$ cat src/rtl/multicycle_control.sv
// -----------------------------------------------------------------------------
// multicycle_control
//   Main control FSM for the multi-cycle piRISC core. It sequences each
//   instruction through FETCH, DECODE, EXEC or MEM(+WB), steers the ALU operand
//   muxes, and runs the imem/dmem req/ack handshakes.
//
//   Selects and requests depend only on the current state. The ir_we, pc_we
//   and rf_we strobes, and the internal retire pulse, are additionally
//   qualified by the acks (Mealy). A reset therefore drops any pending request
//   immediately, without waiting for a clock edge.
//
//   Configuration macro: INSTRET_CNT_EN
//     defined   : instret counts retired instructions (wraps mod 2^XLEN)
//     undefined : no counter flops, instret tied to 0 (FSM timing unchanged)
//
// Parameters
//   XLEN       width of the instret counter
// Ports
//   clk        rising-edge clock
//   rst_n      asynchronous active-low reset
//   opcode     IR[6:0]
//   imem_ack   instruction word valid (sampled at posedge)
//   dmem_ack   data access complete (sampled at posedge)
//   imem_req   instruction fetch request
//   dmem_req   data access request
//   dmem_we    1=store, 0=load (valid with dmem_req)
//   ir_we      IR load strobe
//   pc_we      PC load strobe (PC <= ALU result)
//   rf_we      register-file write strobe
//   alu_src_a  0=PC, 1=rs1
//   alu_src_b  00=rs2, 01=imm, 10=const 4
//   alu_op_en  1=ALU uses decoded aluop, 0=ALU forced to ADD
//   wb_sel     0=ALU result, 1=MDR
//   illegal    sticky unsupported-opcode flag
//   state      current FSM state (debug)
//   instret    retired-instruction count
// -----------------------------------------------------------------------------
module multicycle_control #(
    parameter int XLEN = 32
) (
    input  logic            clk,
    input  logic            rst_n,
    input  logic [6:0]      opcode,
    input  logic            imem_ack,
    input  logic            dmem_ack,
    output logic            imem_req,
    output logic            dmem_req,
    output logic            dmem_we,
    output logic            ir_we,
    output logic            pc_we,
    output logic            rf_we,
    output logic            alu_src_a,
    output logic [1:0]      alu_src_b,
    output logic            alu_op_en,
    output logic            wb_sel,
    output logic            illegal,
    output logic [2:0]      state,
    output logic [XLEN-1:0] instret
);

    localparam logic [6:0] OP_RTYPE    = 7'b0110011;
    localparam logic [6:0] OP_ITYPE    = 7'b0010011;
    localparam logic [6:0] OP_LOADTYPE = 7'b0000011;
    localparam logic [6:0] OP_STYPE    = 7'b0100011;

    typedef enum logic [2:0] {
        S_IDLE   = 3'd0,
        S_FETCH  = 3'd1,
        S_DECODE = 3'd2,
        S_EXEC   = 3'd3,
        S_MEM    = 3'd4,
        S_WB     = 3'd5,
        S_TRAP   = 3'd6
    } state_t;

    state_t state_q;

    logic is_store;
    logic is_itype;

    assign is_store = (opcode == OP_STYPE);
    assign is_itype = (opcode == OP_ITYPE);
    assign state    = state_q;

    always_ff @(posedge clk or negedge rst_n) begin
        if (!rst_n) begin
            state_q <= S_IDLE;
        end else begin
            case (state_q)
                S_IDLE:   state_q <= S_FETCH;
                S_FETCH:  if (imem_ack) state_q <= S_DECODE;
                S_DECODE: begin
                    case (opcode)
                        OP_RTYPE, OP_ITYPE:    state_q <= S_EXEC;
                        OP_LOADTYPE, OP_STYPE: state_q <= S_MEM;
                        default:               state_q <= S_TRAP;
                    endcase
                end
                S_EXEC:   state_q <= S_FETCH;
                S_MEM:    if (dmem_ack) state_q <= is_store ? S_FETCH : S_WB;
                S_WB:     state_q <= S_FETCH;
                S_TRAP:   state_q <= S_TRAP;
                // Encoding 7 is never entered; fall back to a clean restart.
                default:  state_q <= S_IDLE;
            endcase
        end
    end

    always_comb begin
        imem_req  = 1'b0;
        dmem_req  = 1'b0;
        dmem_we   = 1'b0;
        ir_we     = 1'b0;
        pc_we     = 1'b0;
        rf_we     = 1'b0;
        alu_src_a = 1'b0;
        alu_src_b = 2'b00;
        alu_op_en = 1'b0;
        wb_sel    = 1'b0;
        illegal   = 1'b0;
        case (state_q)
            S_FETCH: begin
                // ALU computes PC+4 while the fetch is outstanding.
                imem_req  = 1'b1;
                alu_src_b = 2'b10;
                ir_we     = imem_ack;
                pc_we     = imem_ack;
            end
            S_EXEC: begin
                alu_src_a = 1'b1;
                alu_src_b = is_itype ? 2'b01 : 2'b00;
                alu_op_en = 1'b1;
                rf_we     = 1'b1;
            end
            S_MEM: begin
                // Address rs1+imm stays on the ALU for the whole access.
                alu_src_a = 1'b1;
                alu_src_b = 2'b01;
                dmem_req  = 1'b1;
                dmem_we   = is_store;
            end
            S_WB: begin
                rf_we     = 1'b1;
                wb_sel    = 1'b1;
            end
            S_TRAP: begin
                // TRAP only exits through reset, so the flag is sticky.
                illegal   = 1'b1;
            end
            default: ;
        endcase
    end

`ifdef INSTRET_CNT_EN
    logic            retire;
    logic [XLEN-1:0] instret_q;

    assign retire = (state_q == S_EXEC) || (state_q == S_WB) ||
                    ((state_q == S_MEM) && dmem_ack && is_store);

    always_ff @(posedge clk or negedge rst_n) begin
        if (!rst_n) begin
            instret_q <= '0;
        end else if (retire) begin
            instret_q <= instret_q + XLEN'(1);
        end
    end

    assign instret = instret_q;
`else
    assign instret = '0;
`endif

endmodule

$ cat config.mk
export PLATFORM = asap7
export DESIGN_NAME = multicycle_control
export DESIGN_NICKNAME = d
export VERILOG_FILES = /design/src/rtl/multicycle_control.sv
export SDC_FILE = /design/constraint.sdc
export NUM_CORES = 1
export LEC_CHECK = 0
export ABC_AREA = 1
export BUFFER_PORTS_ARGS = -buffer_cell BUFx2_ASAP7_75t_R
export CAP_MARGIN = 15
export CORE_MARGIN = 1
export CORE_UTILIZATION = 40
export CORNER = WC
export CTS_BUF_LIST = BUFx8_ASAP7_75t_R BUFx16f_ASAP7_75t_R
export DETAILED_ROUTE_END_ITERATION = 10
export PLACE_DENSITY = 0.81
export REMOVE_ABC_BUFFERS = 1
export SETUP_SLACK_MARGIN = 50.0
export SLEW_MARGIN = 20
export SYNTH_ARGS = -nofsm -noshare
export SYNTH_HDL_FRONTEND = slang
export SYNTH_SLANG_ARGS = --single-unit
$ cat constraint.sdc
# times in ps, capacitances in fF
create_clock -name clk -period 357 [get_ports clk]
set_input_delay 35.7 -clock clk [delete_from_list [all_inputs] [get_ports clk]]
set_output_delay 35.7 -clock clk [all_outputs]
set_load 1 [all_outputs]
==> results of run 1 <==
[metrics by stage]
stage / hold WS, ps / setup WS (ps) / setup TNS, ps / std cells / power (W)
3_5_place_dp: 30.1 / 19.6 / 0 / 143 / 0.0000114
3_3_place_gp: 30.0 / 20.5 / 0 / 143 / 0.0000113
5_1_grt: 15.4 / -9.45 / -19.8 / 169 / 0.0000404
2_1_floorplan: 7.45 / 5.94 / 0 / 85 / 0.00000943
4_1_cts: 15.0 / 6.70 / 0 / 164 / 0.0000390
6_report: 14.6 / -1.84 / -1.84 / 169 / 0.0000393
[worst paths after layout]
kind                                   to  slack, ps  cells past startpoint
worst max-delay path            alu_src_a         -2                      6
worst min-delay path             state[1]         15                      3
worst max register to register   state[2]          7                      7
worst min register to register   state[0]        186                      6
max in group asynchronous        state[2]        328                      3
min in group clk                 state[1]         38                      4
[critical path, delay by kind of cell (launching register included)]
kind          cells  cell delay (ps)
simple gates      2               67
flops             1              103
buf+inv           4               95
[metal layers]
metal / vias up / wire [µm] / GRT usage
M5: 0 / 20 / 0.0351
M3: 68 / 105 / 0.125
M4: 25 / 37 / 0.0363
M6: 0 / 0 / 0
M2: 379 / 53 / 0.0815
M1: 293 / - / -
M7: - / 0 / 0
[kinds of logic (layout without fill, tap and decap cells)]
logic type             after synthesis  after routing
AO/OA/AOI/OAI                       10             10
buffers and inverters               52             65
other                                2             35
flip-flops                           3              3
AND/OR/NAND/NOR                     24             24
[power by group through the flow]
| stage | clock network, W | logic [W] | registers [W] |
|---|---|---|---|
| 3_3_place_gp | 0 | 0.00000529 | 0.00000601 |
| 6_report | 0.0000273 | 0.00000606 | 0.00000592 |
| 5_1_grt | 0.0000280 | 0.00000652 | 0.00000591 |
| 4_1_cts | 0.0000273 | 0.00000577 | 0.00000592 |
| 2_1_floorplan | 0 | 0.00000341 | 0.00000602 |
| 3_5_place_dp | 0 | 0.00000535 | 0.00000601 |
[final cells by class]
| type | count | share of cell area |
|---|---|---|
| Clock inverter | 1 | 0.00325 |
| Multi-Input combinational cell | 34 | 0.301 |
| Tie cell | 35 | 0.114 |
| Sequential cell | 3 | 0.0845 |
| Tap cell | 32 | 0.0693 |
| Inverter | 13 | 0.0607 |
| Timing Repair Buffer | 48 | 0.328 |
| Clock buffer | 3 | 0.0390 |
[cells in the final DEF (no fill, tap or decap), drive strengths merged]
cell / synthesis / routed
TIEHI: 1 / 3
OA21: 1 / 1
INV: 13 / 14
AO21: 3 / 3
TIELO: 1 / 32
NOR2: 7 / 7
AND3: 7 / 7
BUF: 39 / 51
DFFASRHQN: 3 / 3
OAI21: 3 / 3
AND2: 1 / 1
AOI21: 3 / 3
NOR3: 1 / 1
NAND2: 8 / 8
[what timing repair did]
item / CTS / global route
pin swaps: 9 / 4
hold endpoints to repair: 3 / 0
endpoints found under the setup margin: 15 / 14
hold buffers: 2 / 0
gates resized for setup: 31 / 12
setup buffers: 15 / 5
cloned: 0 / 0
==> flow_metrics.py, run 1 <==
metrics = {
    "setup_path": {
        "cpMostUsedCell": "BUFx3",
        "crit_path_top_delay_cell": "DFFASRHQNx1",
        "critPathLaunch": "state[1]",
        "cp_cell_sequence": "INVx2 > AND3x4 > INVx3 > BUFx3 > NAND2x1 > BUFx3",
        "crit_arrival_ps": 323,
        "cp_max_fo": 3,
        "slowest_delay_ps": 103,
        "r2r_start": "state[1]",
        "critPathKind": "reg2out",
        "critPathCaptureType": "output port",
        "cp.required_ps": 321,
        "worstSetupStartpointType": "register",
    },
    "logic_synthesis": {
        "synth_comb_area_leader": "buffers and inverters",
        "ys.flop_type": "DFFASRHQNx1",
        "synth_most_common_cell": "BUFx2",
        "synth_top_cell_by_area": "BUFx2",
        "ys_seq_area_frac": 0.132,
        "syn_area_per_cell_um2": 0.0944,
        "synth_xor_area_frac": 0,
        "synth_area_um2": 8.59,
        "synth_commonest_cells": "35 x BUFx2, 8 x INVx1, 7 x AND3x1, 7 x NOR2x1, 6 x NAND2x1",
        "synthAdderAreaFrac": 0,
        "ys_types": 21,
        "ys_warn_count": 1,
        "synth-compound-area-share": 0.124,
        "synth_seq_cells": 3,
        "synthArstFlopShare": 1.00,
        "synth_simple_gate_area_frac": 0.273,
        "synthTopCellsByArea": "BUFx2 30%, DFFASRHQNx1 13%, AND3x1 7.1%",
        "synth_cells": 91,
        "synth_top_area_frac": 0.297,
    },
    "timing": {
        "fin_worst_skew_ps": 0.881,
        "worstMarginPinSlew_ps": 57.0,
        "setup_viol": 1,
        "final-hold-violation-count": 0,
        "drv_slew": 0,
        "max_freq_ghz": 2.79,
        "fin_crit_ps": 359,
        "rsz0062_at_grt": "true",
        "fin_crit_sh": 1.01,
        "maxSlewHeadroom": 0.822,
        "fin_ws_ps": -1.84,
    },
    "clock_tree": {
        "clock_latency_ps": 57,
        "htree_levels": 1,
        "clk_pin_slew_ps": 13,
        "clockBufferDepth": 2,
        "cts_root_buf": "BUFx8",
        "numCtsBuffers": 3,
        "cts_sinks": 3,
        "cts_tree": "done",
    },
    "pwr": {
        "combPwrFrac": 0.154,
        "p_per_area_mw_per_mm2": 2920,
        "p_sw_frac": 0.224,
        "p_clk_frac": 0.695,
        "vdd_drop_max_v": 0.000939,
        "power.switching_w": 0.00000878,
        "internal_power_w": 0.0000302,
        "seq_power_share": 0.151,
        "p_leak_nw": 234,
    },
    "routing": {
        "first_iter_violations": 0,
        "wl_per_cell_um": 1.28,
        "drtAntennaViolNets": 0,
        "routed_via_density": 4.53,
        "vias": 765,
        "first_pass_iters": 1,
        "wirelength_um": 216,
        "drc": 0,
    },
    "status": {
        "violations": "negative setup slack",
        "status": "complete, but fails checks",
    },
    "die": {
        "start_util": 0.433,
        "die_w_um": 6.63,
        "core_um2": 19.8,
        "die_h_um": 6.63,
        "num_rows": 16,
        "io_pins": 58,
        "die-area_um2": 44.0,
    },
    "worst_hold_path": {
        "hold_path_class": "in2async",
    },
    "grt": {
        "grt_start_max_net_pins": 6,
        "grt_pass1_vias": 784,
        "gr-usage-all-layers": 0.0566,
        "grt_pass1_wl_um": 317,
        "overflow": 0,
    },
    "cells_and_area": {
        "largest_register_ffs": 3,
        "multi_input_area_um2": 4.05,
        "fin_util": 0.679,
        "drive_gt1_frac": 0.496,
        "area.growth.synth_to_final_pct": 56.7,
        "nFillCells": 112,
        "seq_area_um2": 1.14,
        "n_antenna_cell": 0,
        "final_area_um2": 13.5,
        "nNetsFinal": 149,
    },
    "placement": {
        "portBuffers": 25,
        "place_area_um2": 9.74,
        "gp_routability_congestion": 0.480,
        "dp_hpwl_um": 157,
    },
    "flow_run": {
        "maxCapViolCount": 0,
    },
}
Note: power is estimated with default switching activity, not from simulation.
==> run 2: changes to the inputs <==
- ABC_AREA: 1 -> default
- CELL_PAD_IN_SITES_DETAIL_PLACEMENT: default -> 2
- CELL_PAD_IN_SITES_GLOBAL_PLACEMENT: default -> 2
- CORE_UTILIZATION: 40 -> 16
- PLACE_DENSITY: 0.81 -> default
- PLACE_DENSITY_LB_ADDON: default -> 0.1
==> flow_metrics.py, run 2 <==
metrics = {
    "timing": {
        "drv_slew": 0,
        "worstMarginPinSlew_ps": 92.5,
        "setup_viol": 6,
        "max_freq_ghz": 2.72,
        "fin_crit_sh": 1.03,
        "fin_worst_skew_ps": 0.929,
        "fin_ws_ps": -11.1,
        "maxSlewHeadroom": 0.711,
        "rsz0062_at_grt": "true",
        "tns_ps": -40.9,
        "final-hold-violation-count": 0,
        "fin_crit_ps": 368,
    },
    "setup_path": {
        "critPathLaunch": "state[1]",
        "r2r_start": "state[1]",
        "critPathCaptureType": "output port",
        "worstSetupStartpointType": "register",
        "critPathKind": "reg2out",
        "cp_max_fo": 4,
        "cp.required_ps": 321,
        "crit_arrival_ps": 332,
    },
    "placement": {
        "place_area_um2": 8.89,
        "gp_routability_congestion": 0.498,
        "dp_slack_ps": 33.0,
        "portBuffers": 25,
        "dp_hpwl_um": 178,
    },
    "routing": {
        "vias": 649,
        "first_iter_violations": 6,
        "wl_per_cell_um": 1.32,
        "drc": 0,
        "first_pass_iters": 2,
        "routed_via_density": 3.89,
        "wirelength_um": 221,
        "drtAntennaViolNets": 0,
    },
    "cells_and_area": {
        "multi_input_area_um2": 2.57,
        "area.growth.synth_to_final_pct": 69.0,
        "nFillCells": 270,
        "seq_area_um2": 1.14,
        "mostFrequentLayoutCell": "TIELOx1",
        "nNetsFinal": 131,
        "largest_register_ffs": 3,
        "n_antenna_cell": 0,
        "layout_common_cells": "32 x TIELOx1, 22 x BUFx2, 15 x BUFx3",
        "drive_gt1_frac": 0.496,
        "final_area_um2": 11.7,
    },
    "logic_synthesis": {
        "ys_warn_count": 1,
        "synth_top_area_frac": 0.379,
        "synthArstFlopShare": 1.00,
        "synthTopCellsByArea": "BUFx2 38%, DFFASRHQNx1 16%, AND3x1 7.6%",
        "syn_area_per_cell_um2": 0.0911,
        "ys.flop_type": "DFFASRHQNx1",
        "synth_most_common_cell": "BUFx2",
        "synth_seq_cells": 3,
        "synth_area_um2": 6.93,
        "synth_cells": 76,
        "synth_top_cell_by_area": "BUFx2",
        "ys_seq_area_frac": 0.164,
        "ys_types": 22,
        "synth_commonest_cells": "36 x BUFx2, 6 x AND3x1, 5 x INVx1",
    },
    "clock_tree": {
        "clk_pin_slew_ps": 13,
        "numCtsBuffers": 3,
        "cts_tree": "done",
        "clockBufferDepth": 2,
        "clock_latency_ps": 57,
        "cts_sinks": 3,
        "htree_levels": 1,
        "cts_root_buf": "BUFx8",
    },
    "die": {
        "die-area_um2": 73.6,
        "core_um2": 42.3,
        "io_pins": 58,
        "die_w_um": 8.58,
        "start_util": 0.164,
        "die_h_um": 8.58,
        "num_rows": 24,
    },
    "pwr": {
        "report.power.total_w": 0.000148,
        "vdd_drop_max_v": 0.00154,
        "p_per_area_mw_per_mm2": 12600,
        "p_leak_nw": 148,
    },
    "flow_run": {
        "maxCapViolCount": 0,
    },
    "grt": {
        "overflow": 0,
        "grt_pass1_vias": 754,
        "grt_start_max_net_pins": 6,
        "gr-usage-all-layers": 0.0386,
        "grt_pass1_wl_um": 350,
    },
    "status": {
        "status": "complete, but fails checks",
        "violations": "negative setup slack",
    },
    "worst_hold_path": {
        "hold_path.startpoint": "imem_ack",
        "hold_path_class": "in2reg",
    },
}
[run 2: stage by stage]
stage,hold slack (ps),cells,utilization
finish,14.2,167,0.277
global route,14.8,167,0.277
CTS,14.7,164,0.268
detailed placement,30.5,146,0.210
global placement,30.6,146,0.210
floorplan,7.45,70,-
[run 2: routing by layer]
metal  global-route usage  wire [µm]
M7                      0          0
M6                      0          0
M5                 0.0374         24
M4                 0.0170         23
M3                 0.0700         93
M2                 0.0673         79
[run 2: kinds of logic after synthesis]
| logic type | after synthesis | share of synthesized area |
|---|---|---|
| AOI/OAI and AO/OA | 5 | 0.0842 |
| buffers and inverters | 47 | 0.486 |
| DFF | 3 | 0.164 |
| other | 2 | 0.0126 |
| and+or+nand+nor | 19 | 0.253 |
[run 2: final timing paths]
kind | end | slack, ps | depth (start not counted)
setup reg to reg | state[0] | 24 | 6
hold reg to reg | state[2] | 158 | 2
max in group asynchronous | state[0] | 327 | 3
setup / recovery | alu_src_b[0] | -11 | 5
min in group asynchronous | state[1] | 15 | 3
hold / removal | state[1] | 14 | 2
[run 2: critical path, cell delays in order, from the launching register on]
cell         delay, ps
DFFASRHQNx1        118
INVx4               21
AND3x4              44
AND3x1              36
OR2x2               28
BUFx2               26
[run 2: area by class of cell]
class                      count  area share
multi-input combinational     24       0.219
tap                           48       0.120
clock inverter                 1     0.00374
inverter                       8      0.0386
timing repair buffer          45       0.346
clock buffer                   3      0.0448
tie                           35       0.131
sequential                     3      0.0971
[run 2: power by group]
part	total, W	internal (W)	switching (W)
sequential	0.0000186	0.0000130	0.00000564
clock	0.0000273	0.0000225	0.00000479
combinational	0.000102	0.0000645	0.0000374
total	0.000148	0.000100	0.0000479
[run 2: repair_timing]
item,4_1_cts,5_1_grt
hold endpoints to repair,3,0
setup buffers,12,3
pin swaps,5,3
resized for setup,26,7
hold buffers,2,0
endpoints found under the setup margin,12,15
==> run 3: changes to the inputs <==
- ABC_AREA: default -> 1
- CORE_UTILIZATION: 16 -> 19
==> flow_metrics.py, run 3 (synthesis gave the netlist of run 1 again) <==
metrics = {
    "flow_run": {
        "maxCapViolCount": 0,
    },
    "timing": {
        "drv_slew": 0,
        "rsz0062_at_grt": "true",
        "fin_ws_ps": 5.61,
        "fin_worst_skew_ps": 0.742,
        "tns_ps": 0,
        "max_freq_ghz": 2.85,
        "fin_crit_sh": 0.984,
        "final-hold-violation-count": 0,
        "fin_crit_ps": 351,
        "setup_viol": 0,
        "maxSlewHeadroom": 0.819,
        "worstMarginPinSlew_ps": 58.0,
    },
    "setup_path": {
        "cp_cell_sequence": "BUFx6f > BUFx3 > AND3x4 > BUFx3 > BUFx2",
        "cp_max_fo": 4,
        "worstSetupStartpointType": "register",
        "crit_arrival_ps": 316,
        "cpMostUsedCell": "BUFx3",
        "crit_family": "buffers and inverters",
        "critPathCaptureType": "output port",
        "slowest_delay_ps": 89,
        "crit_path_top_delay_cell": "DFFASRHQNx1",
        "cp.required_ps": 321,
        "crit_buf_inv": 4,
        "critPathKind": "reg2out",
    },
    "pwr": {
        "p_leak_nw": 233,
        "p_clk_frac": 0.695,
        "power.switching_w": 0.00000901,
        "vdd_drop_max_v": 0.000757,
        "p_per_area_mw_per_mm2": 2880,
        "combPwrFrac": 0.155,
        "report.power.total_w": 0.0000395,
        "p_sw_frac": 0.228,
        "internal_power_w": 0.0000302,
        "seq_power_share": 0.150,
    },
    "status": {
        "status": "finished, final reports clean",
    },
    "placement": {
        "dp_slack_ps": 12.6,
        "placed_cells": 161,
        "dp_hpwl_um": 198,
        "portBuffers": 25,
        "gp_routability_congestion": 0.504,
    },
    "cells_and_area": {
        "stdcell_count": 184,
        "nNetsFinal": 148,
        "largest_register_ffs": 3,
        "n_antenna_cell": 0,
        "layout_common_cells": "32 x TIELOx1, 24 x BUFx2, 12 x BUFx3",
        "area.growth.synth_to_final_pct": 59.4,
        "drive_gt1_frac": 0.478,
        "mostFrequentLayoutCell": "TIELOx1",
        "nFillCells": 294,
    },
    "routing": {
        "first_pass_iters": 1,
        "wirelength_um": 247,
        "routed_via_density": 4.11,
        "first_iter_violations": 0,
        "wl_per_cell_um": 1.34,
        "vias": 757,
        "drc": 0,
        "drtAntennaViolNets": 0,
    },
    "grt": {
        "grt_pass1_vias": 842,
        "gr-usage-all-layers": 0.0401,
        "overflow": 0,
        "grt_pass1_wl_um": 371,
        "grt_start_max_net_pins": 6,
    },
    "die": {
        "die-area_um2": 76.1,
        "die_h_um": 8.72,
        "start_util": 0.198,
        "num_rows": 24,
        "core_um2": 43.4,
        "io_pins": 58,
        "die_w_um": 8.72,
    },
    "clock_tree": {
        "clk_pin_slew_ps": 13,
        "cts_sinks": 3,
        "numCtsBuffers": 3,
        "clockBufferDepth": 2,
        "htree_levels": 1,
        "cts_root_buf": "BUFx8",
        "clock_latency_ps": 57,
        "cts_tree": "done",
    },
    "worst_hold_path": {
        "hold_path_class": "in2async",
    },
}
run 3: worst paths after layout:
check | from | end | slack (ps) | cells past startpoint
setup / recovery | state[2] | alu_src_b[1] | 6 | 5
hold / removal | rst_n | state[1] | 14 | 3
setup reg to reg | state[0] | state[2] | 16 | 7
hold reg to reg | state[2] | state[2] | 165 | 5
max in group asynchronous | rst_n | state[0] | 329 | 3
min in group clk | imem_ack | state[0] | 33 | 4
run 3: repair_timing:
| item | CTS | global route |
|---|---|---|
| pin swaps | 6 | 4 |
| endpoints found under the setup margin | 15 | 15 |
| setup buffers | 13 | 4 |
| hold buffers | 2 | 0 |
| gates resized for setup | 21 | 21 |
| endpoints found under the hold margin | 3 | 0 |
run 3: through the flow:
step	utilization	hold slack, ps	cell area [µm²]
floorplan	-	7.45	6.84
global placement	0.239	30.6	10.4
detailed placement	0.239	30.6	10.4
CTS	0.292	15.3	12.7
global route	0.316	17.3	13.7
finish	0.316	14.3	13.7
run 3: power groups by stage:
| stage | clock, W | sequential [W] | combinational (W) |
|---|---|---|---|
| 2_1_floorplan | 0 | 0.00000602 | 0.00000341 |
| 3_3_place_gp | 0 | 0.00000601 | 0.00000540 |
| 3_5_place_dp | 0 | 0.00000601 | 0.00000545 |
| 4_1_cts | 0.0000274 | 0.00000592 | 0.00000580 |
| 5_1_grt | 0.0000280 | 0.00000591 | 0.00000675 |
| 6_report | 0.0000275 | 0.00000592 | 0.00000612 |
run 3: worst register-to-register path, stage delays in order (launching register included):
cell and delay [ps]:
DFFASRHQNx1 103, BUFx3 47, AND3x4 44, BUFx6f 30, NAND2x2 15, AND2x4 32
OAI21x1 22, NAND2x2 17
run 3: cell type report:
class	instances	area, µm²	share of cell area
timing repair buffer	47	4.37	0.319
sequential	3	1.14	0.0831
multi-input combinational	34	3.88	0.283
tap	48	1.40	0.102
clock inverter	1	0.0437	0.00319
inverter	13	0.802	0.0586
tie	35	1.53	0.112
clock buffer	3	0.525	0.0383
run 3: per-layer routing:
metal | vias to the layer above | track usage | routed length [µm]
M7 | - | 0 | 0
M6 | 0 | 0 | 0
M5 | 0 | 0.0286 | 23
M4 | 35 | 0.0193 | 34
M3 | 63 | 0.0767 | 108
M2 | 368 | 0.0727 | 80
M1 | 291 | - | -
